[src/rtl/io_sched_pkg.sv]
// Shared types for the I/O register sequencer: op codes, FSM states, strobe bundle.
package io_sched_pkg;

  localparam int unsigned HOLD_MIN = 1;
  localparam int unsigned HOLD_MAX = 15;
  localparam int unsigned NREQ     = 2;
  localparam int unsigned OP_W     = 2;

  typedef enum logic [1:0] {
    OP_CLEAR  = 2'b00,
    OP_LOAD   = 2'b01,
    OP_STORE  = 2'b10,
    OP_SAMPLE = 2'b11
  } op_e;

  typedef enum logic [2:0] {
    ST_IDLE,
    ST_CLR,
    ST_LOAD,
    ST_DRIVE,
    ST_CAPT,
    ST_PRESENT,
    ST_DONE
  } state_e;

  typedef struct packed {
    logic in_en;
    logic out_en;
    logic port_in;
    logic port_out;
    logic clr;
  } strobe_t;

  // One strobe per active state; IDLE and DONE drive nothing.
  function automatic strobe_t strobe_decode(input state_e s);
    strobe_t st;
    st = '0;
    case (s)
      ST_CLR:     st.clr      = 1'b1;
      ST_LOAD:    st.in_en    = 1'b1;
      ST_DRIVE:   st.port_out = 1'b1;
      ST_CAPT:    st.port_in  = 1'b1;
      ST_PRESENT: st.out_en   = 1'b1;
      default:    ;
    endcase
    return st;
  endfunction

endpackage

[src/rtl/io_sched_if.sv]
// Requester-side handshake and I/O register strobe bundle for io_sched.
interface io_sched_if;
  logic       program_mode;
  logic [1:0] req;
  logic [3:0] op;
  logic [1:0] gnt;
  logic [1:0] done;
  logic       busy;
  logic       in_en;
  logic       out_en;
  logic       port_in;
  logic       port_out;
  logic       clr;

  modport master (
    output program_mode, req, op,
    input  gnt, done, busy, in_en, out_en, port_in, port_out, clr
  );

  modport slave (
    input  program_mode, req, op,
    output gnt, done, busy, in_en, out_en, port_in, port_out, clr
  );
endinterface

[src/rtl/io_sched_rr_arb2.sv]
// Two-way round-robin arbiter; the requester not granted last wins a tie.
module rr_arb2 (
  input  logic       clk,
  input  logic       rst_n,
  input  logic [1:0] req,
  input  logic       en,
  output logic [1:0] gnt_c
);

  logic last_q, last_d;

  always_comb begin
    gnt_c  = 2'b00;
    last_d = last_q;
    if (en) begin
      case (req)
        2'b01:   gnt_c = 2'b01;
        2'b10:   gnt_c = 2'b10;
        2'b11:   gnt_c = last_q ? 2'b01 : 2'b10;
        default: gnt_c = 2'b00;
      endcase
    end
    if (gnt_c[1])      last_d = 1'b1;
    else if (gnt_c[0]) last_d = 1'b0;
  end

  // Pointer starts at 1 so requester 0 wins the first tie.
  always_ff @(posedge clk or negedge rst_n) begin
    if (!rst_n) last_q <= 1'b1;
    else        last_q <= last_d;
  end

endmodule

[src/rtl/io_sched.sv]
// Sequencing controller for the 8-bit I/O register: arbitrates two requesters
// and drives the register strobes in order, one operation at a time.
module io_sched
  import io_sched_pkg::*;
#(
  parameter int unsigned HOLD_CYCLES = 4
) (
  input logic       clk,
  input logic       rst,
  io_sched_if.slave bus
);

  localparam int unsigned CNT_W = $clog2(HOLD_CYCLES + 1);

  state_e           state_q, state_d;
  logic [1:0]       own_q, own_d;
  logic [CNT_W-1:0] cnt_q, cnt_d;
  logic [1:0]       gnt_q, gnt_d;
  logic [1:0]       done_q, done_d;
  logic             busy_q, busy_d;
  strobe_t          stb_q, stb_d;

  logic [1:0] elig_c;
  logic [1:0] arb_gnt_c;
  op_e        win_op_c;

  assign elig_c   = bus.req & {1'b1, ~bus.program_mode};
  assign win_op_c = arb_gnt_c[1] ? op_e'(bus.op[3:2]) : op_e'(bus.op[1:0]);

  rr_arb2 u_arb (
    .clk   (clk),
    .rst_n (rst),
    .req   (elig_c),
    .en    (state_q == ST_IDLE),
    .gnt_c (arb_gnt_c)
  );

  // Next state; op and grant are captured only at acceptance.
  always_comb begin
    state_d = state_q;
    own_d   = own_q;
    cnt_d   = cnt_q;
    case (state_q)
      ST_IDLE: begin
        if (arb_gnt_c != 2'b00) begin
          own_d = arb_gnt_c;
          case (win_op_c)
            OP_CLEAR:  state_d = ST_CLR;
            OP_LOAD:   state_d = ST_LOAD;
            OP_STORE: begin
              state_d = ST_DRIVE;
              cnt_d   = CNT_W'(HOLD_CYCLES);
            end
            OP_SAMPLE: state_d = ST_CAPT;
          endcase
        end
      end
      ST_CLR, ST_LOAD, ST_PRESENT: state_d = ST_DONE;
      ST_DRIVE: begin
        cnt_d = cnt_q - CNT_W'(1);
        if (cnt_q == CNT_W'(1)) state_d = ST_DONE;
      end
      ST_CAPT: state_d = ST_PRESENT;
      ST_DONE: begin
        state_d = ST_IDLE;
        own_d   = 2'b00;
      end
      default: state_d = ST_IDLE;
    endcase
  end

  // Outputs are decoded from the next state so they line up with state_q.
  always_comb begin
    stb_d  = strobe_decode(state_d);
    busy_d = (state_d != ST_IDLE);
    gnt_d  = (state_d != ST_IDLE) ? own_d : 2'b00;
    done_d = (state_d == ST_DONE) ? own_d : 2'b00;
  end

  always_ff @(posedge clk or negedge rst) begin
    if (!rst) begin
      state_q <= ST_IDLE;
      own_q   <= 2'b00;
      cnt_q   <= '0;
      gnt_q   <= 2'b00;
      done_q  <= 2'b00;
      busy_q  <= 1'b0;
      stb_q   <= '0;
    end else begin
      state_q <= state_d;
      own_q   <= own_d;
      cnt_q   <= cnt_d;
      gnt_q   <= gnt_d;
      done_q  <= done_d;
      busy_q  <= busy_d;
      stb_q   <= stb_d;
    end
  end

  assign bus.gnt      = gnt_q;
  assign bus.done     = done_q;
  assign bus.busy     = busy_q;
  assign bus.in_en    = stb_q.in_en;
  assign bus.out_en   = stb_q.out_en;
  assign bus.port_in  = stb_q.port_in;
  assign bus.port_out = stb_q.port_out;
  assign bus.clr      = stb_q.clr;

endmodule

[src/flat_wrapper.sv]
// flat-port wrapper written by rule: the top's interface ports become plain ports
module io_sched_flat import io_sched_pkg::*;
#(
  parameter int unsigned HOLD_CYCLES = 4
)
  (clk, rst, bus_program_mode, bus_req, bus_op, bus_gnt, bus_done, bus_busy, bus_in_en, bus_out_en, bus_port_in, bus_port_out, bus_clr);
  io_sched_if bus_i ();
  input logic clk;
  input logic rst;
  input wire logic [$bits(bus_i.program_mode)-1:0] bus_program_mode;
  input wire logic [$bits(bus_i.req)-1:0] bus_req;
  input wire logic [$bits(bus_i.op)-1:0] bus_op;
  output wire logic [$bits(bus_i.gnt)-1:0] bus_gnt;
  output wire logic [$bits(bus_i.done)-1:0] bus_done;
  output wire logic [$bits(bus_i.busy)-1:0] bus_busy;
  output wire logic [$bits(bus_i.in_en)-1:0] bus_in_en;
  output wire logic [$bits(bus_i.out_en)-1:0] bus_out_en;
  output wire logic [$bits(bus_i.port_in)-1:0] bus_port_in;
  output wire logic [$bits(bus_i.port_out)-1:0] bus_port_out;
  output wire logic [$bits(bus_i.clr)-1:0] bus_clr;
  assign bus_i.program_mode = bus_program_mode;
  assign bus_i.req = bus_req;
  assign bus_i.op = bus_op;
  assign bus_gnt = bus_i.gnt;
  assign bus_done = bus_i.done;
  assign bus_busy = bus_i.busy;
  assign bus_in_en = bus_i.in_en;
  assign bus_out_en = bus_i.out_en;
  assign bus_port_in = bus_i.port_in;
  assign bus_port_out = bus_i.port_out;
  assign bus_clr = bus_i.clr;
  io_sched #(.HOLD_CYCLES(HOLD_CYCLES)) u_core (.clk(clk), .rst(rst), .bus(bus_i));
endmodule
[config.mk]
export PLATFORM = ihp-sg13g2
export DESIGN_NAME = io_sched_flat
export DESIGN_NICKNAME = d
export VERILOG_FILES = /design/src/rtl/io_sched_pkg.sv /design/src/rtl/io_sched_if.sv /design/src/rtl/io_sched_rr_arb2.sv /design/src/rtl/io_sched.sv /design/src/flat_wrapper.sv
export SDC_FILE = /design/constraint.sdc
export NUM_CORES = 1
export LEC_CHECK = 0
export ABC_AREA = 1
export BUFFER_PORTS_ARGS = -buffer_cell sg13g2_buf_2
export CAP_MARGIN = 20
export CORE_AREA = 25 25 88 91
export DETAILED_ROUTE_END_ITERATION = 10
export DIE_AREA = 0 0 113 116
export GPL_ROUTABILITY_DRIVEN = 0
export HOLD_SLACK_MARGIN = 0.1
export PLACE_DENSITY = 0.6
export SETUP_SLACK_MARGIN = 0.15
export SYNTH_ARGS = -nofsm -noshare
export SYNTH_HDL_FRONTEND = slang
export SYNTH_SLANG_ARGS = --single-unit
export TNS_END_PERCENT = 100
[constraint.sdc]
create_clock -name clk -period 1.5 [get_ports clk]
set_input_delay 0.225 -clock clk [delete_from_list [all_inputs] [get_ports clk]]
set_output_delay 0.225 -clock clk [all_outputs]
set_load 0.02 [all_outputs]
==> results.md, run 1 <==
* Internal cell power at 1.26 mW
* Largest net degree at the start of global routing at 8
* Setup crit end kind: flop
* Remaining global-route overflow at 0
* Most common cell in the netlist: dfrbpq_1
* Diodes inserted at 0
* Max-Cap Viols at 0
* Data arrival, critical path at 1250 ps
* Clock Tree Root: buf_2
* DRC at 0
* Synth Instances at 88
* Worst path most repeated cell: nand2_2
* Synthesized Nets at between 90 and 100
* Slowest-stage cell, CP: dfrbpq_1
* Final-report max-slew violation count at 0
* Mean number of vias per cell at 5.50
* Hold crit path type: input pin to asynchronous set/reset pin
* RSZ-0062 raised after global routing: false
* DIE WIDTH at 113 µm
* CTS Buf Count at 5
* Max-fanout violation count at 0
* Die outline height at about 120 µm
* Library cells used by synthesis at 19
* Final Core Density at 0.442
* Synth top cells by count: dfrbpq_1, inv_1, nand2_1
* CP max stage delay at around 230 ps
* Status: finished, final reports clean
* Wire per inst at 21.2 µm
* Ys Warns at 1
* Peak supply drop at 2.66 mV
* PwrDens at about 970 mW/mm²
* Max Freq at roughly 0.85 GHz
* WS Path Type: flop to flop
* Worst setup margin at 317 ps
* Detailed Routing Iterations Pass 1 at 4
* Min cycle time layout at 1180 ps
* Post-layout nets at ~130
* Relative slew slack at 0.917
* CTS max path bufs at 2
* Reg-to-reg startpoint: u_core.state_q[1]
* # hold bufs at CTS at 0
* Leading area contributor after synthesis: dfrbpq_1
* Worst-path clk slew at 50 ps
* #FFs+latches synth at 19
* Clock Power Share at 0.102
* PortBufs at 18
* Cell Area, Placed at 0.00172 mm²
* Worst Setup SP: u_core.state_q[1]
* Hold_ws at 266 ps
* Dpl ws at between 200 and 300 ps
* Combinational share of power at 0.308
* Ys flop type: dfrbpq_1
* Worst path required time at 1570 ps
* Top-area cell type share of the netlist area at 0.606
* Via count at 632
* Setup TNS at 0 ps
* Vias in the first global route at 675
* Critical Path Fanout Max at 6
* Crit-path cells: nor2_2, nand2_2, nor2_2, nand3_1, and2_1, nor2_1, nand2_2, nand2_2, nor3_2, nor2b_1
* Top cells by area, synth: dfrbpq_1, inv_1, nand2_2
* TritonCTS clock tree: built
* Die area at 0.0131 mm²
* First-pass GRT wire length at 4110 µm
* Total Wirelength at about 2400 µm
* Setup violators final at 0
* Clock skew at 9.36 ps
* LEAKAGE at roughly 150 nW
* Flop pwr share at 0.590
* Core area at 0.00401 mm²
* Initial core utilization at 0.383
* Register area share after synthesis at 0.606
* R2R cell count at 10
* Initial antenna violation count at 0
* # Taps at 0
* Finished Layout Cells at between 100 and 150
* Filler cells at approximately 250
* Post-CTS Setup Repair Bufs at 0
* Final hold vios at 0
* Layout cell share with drive strength beyond 1 at 0.313
* GRT Total Usage at 0.0294
* Post-CTS resize count at 0
* Final instance area at 0.00177 mm²
* Switching Fraction at 0.274
* Netlist Area Pre-Place at 0.00154 mm²
* I/O pin count at 19
* Switch Pwr at between 0.4 and 0.5 mW
* Startpoint types: flop
* Period utilization at 0.788
* Row Count at 17
* CTS sink cnt at 19
* Total power at between 1.5 and 2 mW
* Cells after DPL at approximately 110
* Final HPWL DP at ~1900 µm
* Area grow syn2layout at 15.3%
* Antenna-violating nets left at 0
* First-iteration detailed-routing DRC count at 47
* Clock latency on the worst-skew pair at 200 ps
* H-tree depth at 2
* Mean Syn Cell Area at between 15 and 20 µm²
* Tightest Pin Transition at between 200 and 250 ps
-- sequential cells by signal, summed over array words and instances (netlist names) --
name,flops
u_core.u_arb.last_q,1
u_core.own_q,2
u_core.bus.busy,1
u_core.bus.port_in,1
u_core.bus.gnt,2
u_core.state_q,3
u_core.bus.in_en,1
u_core.bus.done,2
u_core.bus.clr,1
u_core.bus.out_en,1
u_core.cnt_q,3
u_core.bus.port_out,1
-- final timing paths --
check                      slack (ps)                   to
min reg2reg                       300  u_core.u_arb.last_q
max reg2reg                       320    u_core.bus.gnt[1]
max                               320    u_core.bus.gnt[1]
max in group asynchronous         970    u_core.state_q[1]
min in group clk                  300  u_core.u_arb.last_q
min                               270      u_core.bus.busy
-- critical path, delay by kind of cell (launching register included) --
kind | cells | cell delay, ps
flip-flops | 1 | 230
AND/OR/NAND/NOR | 10 | 830
-- layout make-up --
cell class,count,area [µm²],area share
Inverter,17,92.5,0.0522
Timing Repair Buffer,21,185,0.104
Sequential cell,19,931,0.525
Multi-Input combinational cell,52,513,0.290
Clock inverter,1,5.44,0.00307
Clock buffer,5,45.4,0.0256
-- layout by cell type, fill, tap and decap left out, drive strengths merged --
| cell type | instances |
|---|---|
| nor2 | 4 |
| dfrbpq | 19 |
| a21oi | 7 |
| nand2b | 2 |
| buf | 26 |
| inv | 18 |
| nor2b | 7 |
| and2 | 1 |
| nand2 | 13 |
| a21o | 2 |
| nand3b | 1 |
| o21ai | 4 |
| xor2 | 1 |
| nor3 | 5 |
| nand3 | 5 |
-- cell families after synthesis --
logic type      share of synthesized area
compound gates                     0.0850
xor+xnor                          0.00945
buf+inv                            0.0602
flops                               0.606
simple gates                        0.240
-- power by group through the flow --
stage          Combinational, mW  Clock, mW  Sequential [mW]
2_1_floorplan              0.339          0             1.07
3_3_place_gp               0.534          0             1.03
3_5_place_dp               0.540          0             1.03
4_1_cts                    0.542      0.180             1.02
5_1_grt                    0.613      0.202             1.04
6_report                   0.531      0.176             1.02
-- per-layer routing --
layer / track usage / up-vias / wire (µm)
Metal5: 0 / - / 0
Metal1: - / 344 / -
Metal2: 0.0721 / 282 / 1220
Metal4: 0 / 0 / 35
Metal3: 0.0476 / 6 / 1180
Note: power is estimated with default switching activity, not from simulation.
==> inputs of run 2 (changes only) <==
==> constraint.sdc (replaced) <==
create_clock -name clk -period 1.15 [get_ports clk]
set_input_delay 0.1725 -clock clk [delete_from_list [all_inputs] [get_ports clk]]
set_output_delay 0.1725 -clock clk [all_outputs]
set_load 0.02 [all_outputs]
==> results.md, run 2 (synthesized netlist as in run 1, its figures left out) <==
* Peak supply drop at 4.44 mV
* Clock skew at 9.26 ps
* PortBufs at 18
* Metal4 routed WL at roughly 27 µm
* LEAKAGE at 139 nW
* Biggest regs: u_core.cnt_q (3), u_core.state_q (3)
* Finished Layout Cells at 129
* Crit-path cells: nor2_2, nand2_2, nor2_2, nand2_2, nand2b_1, nand2_2, nor2b_2, nor2b_2, nand2_2, buf_2, nor3_2
* Worst path most repeated cell: nand2_2
* Die outline height at 116 µm
* Worst-path clk slew at around 50 ps
* Crit-path leading delay family: simple AND/OR/NAND/NOR gates
* Wire per inst at 19.4 µm
* Post-layout nets at 137
* Critical Path Fanout Max at 4
* Filler cells at 250
* Relative slew slack at 0.911
* Metal3 Wirelength at 1130 µm
* CP max stage delay at 200 ps
* CTS max path bufs at 2
* Initial core utilization at 0.383
* Via count at around 660
* Max-Cap Viols at 0
* Clock Tree Root: buf_2
* Tightest Pin Transition at 222 ps
* Slowest-stage cell, CP: dfrbpq_2
* TritonCTS clock tree: built
* Layout cell share with drive strength beyond 1 at 0.364
* Final-report max-slew violation count at 0
* H-tree depth at 2
* Final hold vios at 0
* Worst path required time at between 1000 and 1500 ps
* PwrDens at 1270 mW/mm²
* Mean number of vias per cell at 5.09
* Max Freq at 0.902 GHz
* Cells after DPL at about 110
* CTS Buf Count at 5
* Vias in the first global route at 665
* Setup crit end kind: flop
* Startpoint types: flop
* FF-to-FF setup slack at ~42 ps
* First-pass GRT wire length at 4020 µm
* WS Path Type: flop to flop
* Buffers & Inverters on Critical Path at 1
* Remaining global-route overflow at 0
* Final Core Density at 0.475
* Diodes inserted at 0
* Worst setup margin at between 40 and 50 ps
* Commonest non-fill, non-tap cells in the layout: buf_2, dfrbpq_1, inv_1, buf_1, nand2_2
* Initial antenna violation count at 0
* Commonest non-fill, non-tap cell in the layout: buf_2
* Total power at between 2 and 2.5 mW
* RSZ-0062 raised after global routing: true
* Status: finished, final reports clean
* Data arrival, critical path at 1170 ps
* First-iteration detailed-routing DRC count at 28
* # Taps at 0
* Min cycle time layout at 1110 ps
* Max-fanout violation count at 0
* Area grow syn2layout at 23.8%
* Antenna-violating nets left at 0
* I/O pin count at 19
* Hold crit path type: input pin to asynchronous set/reset pin
* DRT Metal2 WL at 1340 µm
* DRC at 0
* Dpl ws at 2.11 ps
* Clock latency on the worst-skew pair at 190 ps
* # hold bufs at CTS at 0
* Detailed Routing Iterations Pass 1 at 4
* Die area at 0.0131 mm²
* CTS sink cnt at 19
* Setup TNS at 0 ps
* Setup violators final at 0
* Row Count at 17
* GRT Total Usage at 0.0294
* Final HPWL DP at ~1800 µm
* DIE WIDTH at 113 µm
* Largest net degree at the start of global routing at 9
* Period utilization at 0.964
* Core area at roughly 0.0040 mm²
* Total Wirelength at 2500 µm
-- run 2: cell types whose count changed in the layout (fill, tap and decap cells not counted) --
cell,before,now
nand2_1,7,6
nor3_2,2,3
buf_2,23,25
nand2_2,6,7
buf_1,3,15
dfrbpq_2,0,3
dfrbpq_1,19,16
nor3_1,3,2
inv_2,0,3
nor2b_2,2,3
inv_1,18,15
nor2b_1,5,4
-- run 2: power by group --
part	switching, mW	internal [mW]
combinational	0.459	0.369
sequential	0.0644	1.27
clock	0.139	0.108
total	0.662	1.75
-- run 2: layout make-up --
type / instances / area, µm² / share of cell area
clock buffer: 7 / 59.9 / 0.0315
timing repair buffer: 33 / 276 / 0.145
clock inverter: 1 / 5.44 / 0.00286
multi-input combinational: 52 / 528 / 0.277
inverter: 17 / 98.0 / 0.0515
sequential: 19 / 936 / 0.492
-- run 2: worst register-to-register path: cells and delay by family (launching register included) --
| family | cells | stage delay (ps) |
|---|---|---|
| DFF | 1 | 200 |
| buffers and inverters | 1 | 90 |
| and+or+nand+nor | 10 | 700 |
-- run 2: timing repair --
action / in CTS / in global routing
setup buffers: 7 / 1
pin swaps: 6 / 4
gates resized for setup: 5 / 4
endpoints found under the setup margin: 9 / 14
-- run 2: path summary, 6_finish.rpt --
kind	from	depth (start not counted)	to
worst max register to register	u_core.state_q[0]	11	u_core.bus.clr
worst min-delay path	rst	1	u_core.state_q[1]
worst min register to register	u_core.u_arb.last_q	2	u_core.u_arb.last_q
max in group asynchronous	rst	2	u_core.bus.busy
min in group clk	bus_op[1]	4	u_core.bus.in_en
worst max-delay path	u_core.state_q[0]	11	u_core.bus.clr
-- run 2: metrics by stage --
stage / instance area (µm²) / hold slack [ps]
global route: 1900 / 208
global placement: 1750 / 281
CTS: 1890 / 218
floorplan: 1540 / 266
finish: 1900 / 223
detailed placement: 1750 / 287
-- run 2: per-layer routing --
layer   track usage  part of all wire  up-vias
Metal1            -                 -      371
Metal2       0.0756              0.54      280
Metal5            0                 0        -
Metal3       0.0451              0.45        6
Metal4            0             0.011        0
==> inputs of run 3 (changes only) <==
--- a/config.mk
+++ b/config.mk
@@ -6,14 +6,14 @@
 export NUM_CORES = 1
 export LEC_CHECK = 0
 export ABC_AREA = 1
-export BUFFER_PORTS_ARGS = -buffer_cell sg13g2_buf_2
 export CAP_MARGIN = 20
 export CORE_AREA = 25 25 88 91
 export DETAILED_ROUTE_END_ITERATION = 10
 export DIE_AREA = 0 0 113 116
+export DONT_BUFFER_PORTS = 1
 export GPL_ROUTABILITY_DRIVEN = 0
 export HOLD_SLACK_MARGIN = 0.1
-export PLACE_DENSITY = 0.6
+export PLACE_DENSITY = 0.54
 export SETUP_SLACK_MARGIN = 0.15
 export SYNTH_ARGS = -nofsm -noshare
 export SYNTH_HDL_FRONTEND = slang
==> constraint.sdc (replaced) <==
create_clock -name clk -period 1.15 [get_ports clk]
set_input_delay 0.115 -clock clk [delete_from_list [all_inputs] [get_ports clk]]
set_output_delay 0.115 -clock clk [all_outputs]
set_load 0.02 [all_outputs]
==> results.md, run 3 (synthesized netlist as in run 1, its figures left out) <==
* Mean number of vias per cell at ~5.3
* Total Wirelength at 2580 µm
* Sequential cell area at approximately 930 µm²
* Total power at 2.47 mW
* Row Count at 17
* First-iteration detailed-routing DRC count at 66
* CTS max path bufs at 2
* Peak supply drop at about 3.9 mV
* Final-report max-slew violation count at 0
* First-pass GRT wire length at 3900 µm
* TritonCTS clock tree: built
* Post-layout nets at 130
* Worst-path clk slew at 60 ps
* DRC at 0
* Setup crit end kind: flop
* Biggest regs: u_core.cnt_q (3), u_core.state_q (3)
* Min cycle time layout at approximately 1200 ps
* Largest net degree at the start of global routing at 20
* Detailed Routing Iterations Pass 1 at 4
* Final hold vios at 0
* PwrDens at 1330 mW/mm²
* Tightest Pin Transition at about 220 ps
* Wire per inst at 21.3 µm
* Clock latency on the worst-skew pair at 190 ps
* Die area at between 0.01 and 0.015 mm²
* Worst path required time at 1220 ps
* Critical Path Fanout Max at 3
* Core area at around 0.0040 mm²
* Initial core utilization at 0.383
* Remaining global-route overflow at 0
* Commonest non-fill, non-tap cells in the layout: buf_1, inv_1, dfrbpq_1
* FF-to-FF setup slack at -20 ps
* Failing checks: setup timing
* Initial antenna violation count at 0
* Finished Layout Cells at 121
* Max-fanout violation count at 0
* Data arrival, critical path at 1240 ps
* Max-Cap Viols at 0
* Final HPWL DP at 1790 µm
* Relative slew slack at 0.910
* I/O pin count at 19
* H-tree depth at 2
* Setup violators final at 1
* # Taps at 0
* GRT Total Usage at 0.0290
* Multi-input gate area at 541 µm²
* Vias in the first global route at 652
* Period utilization at 1.02
* Antenna-violating nets left at 0
* Final instance area at 0.00186 mm²
* Worst setup margin at -24.1 ps
* Startpoint types: flop
* LEAKAGE at about 140 nW
* RSZ-0062 raised after global routing: true
* Die outline height at 116 µm
* WS Path Type: flop to flop
* Cell Area, Placed at 0.00157 mm²
* Filler cells at 256
* Hold crit path type: input pin to flop
* Diodes inserted at 0
* CTS Buf Count at 5
* Via count at 647
* Commonest non-fill, non-tap cell in the layout: buf_1
* Clock skew at 9.20 ps
* Status: complete, but fails checks
* Cells after DPL at 92
* Area grow syn2layout at 21.1%
* Layout cell share with drive strength beyond 1 at 0.256
* Clock Tree Root: buf_2
* DIE WIDTH at 113 µm
* CTS sink cnt at 19
* PortBufs at 0
* Max Freq at 0.852 GHz
[run 3: cell count changes in the layout (fill, tap and decap cells not counted), sizes merged]
cell	previous run	this run
dlygate4sd3	0	1
buf	40	31
[run 3: layout make-up]
cell class	count	area share
clock buffers	6	0.0283
clock inverters	1	0.00292
inverters	17	0.0507
multi-input cells	52	0.290
flip-flops and latches	19	0.502
repair buffers	26	0.126
[run 3: through the flow]
| step | hold slack (ps) | setup slack, ps | TNS (ps) | utilization |
|---|---|---|---|---|
| floorplan | 212 | 117 | 0 | - |
| global placement | 225 | 15.9 | 0 | 0.391 |
| detailed placement | 223 | -10.1 | -10.1 | 0.391 |
| CTS | 208 | 9.57 | 0 | 0.447 |
| global route | 209 | -118 | -789 | 0.464 |
| finish | 205 | -24.1 | -24.1 | 0.464 |
[run 3: critical path, stage by stage (launching register included)]
cell and delay [ps]:
dfrbpq_2 210, nor2_2 70, buf_1 70, buf_1 60
buf_1 70, buf_1 70, buf_1 60, buf_1 60
a21o_1 110, nand2_2 50, o21ai_1 70, nor2b_2 150
[run 3: layer usage]
metal   up-vias  global-route usage  routed length (µm)
Metal2      284              0.0721                1300
Metal1      355                   -                   -
Metal4        0                   0                  19
Metal5        -                   0                   0
Metal3        8              0.0462                1250
[run 3: final timing paths]
kind / start / to / cells after the start
min: bus_op[0] / u_core.bus.in_en / 5
max in group asynchronous: rst / u_core.bus.out_en / 3
min in group asynchronous: rst / u_core.cnt_q[0] / 2
min reg2reg: u_core.u_arb.last_q / u_core.u_arb.last_q / 2
max reg2reg: u_core.state_q[0] / u_core.bus.gnt[0] / 11
max: u_core.state_q[0] / u_core.bus.gnt[0] / 11
[run 3: repair_timing]
action                                  in CTS  in global routing
endpoints found under the hold margin       19                  0
gates resized for setup                      7                  4
endpoints found under the setup margin      11                 17
setup buffers                               15                  3
hold buffers                                 1                  0
pin swaps                                    9                  7
[run 3: report_power, final]
part           internal, mW  switching [mW]  total (mW)
combinational         0.413           0.406       0.820
clock                0.0987           0.140       0.239
sequential             1.27           0.145        1.41
total                  1.78           0.692        2.47
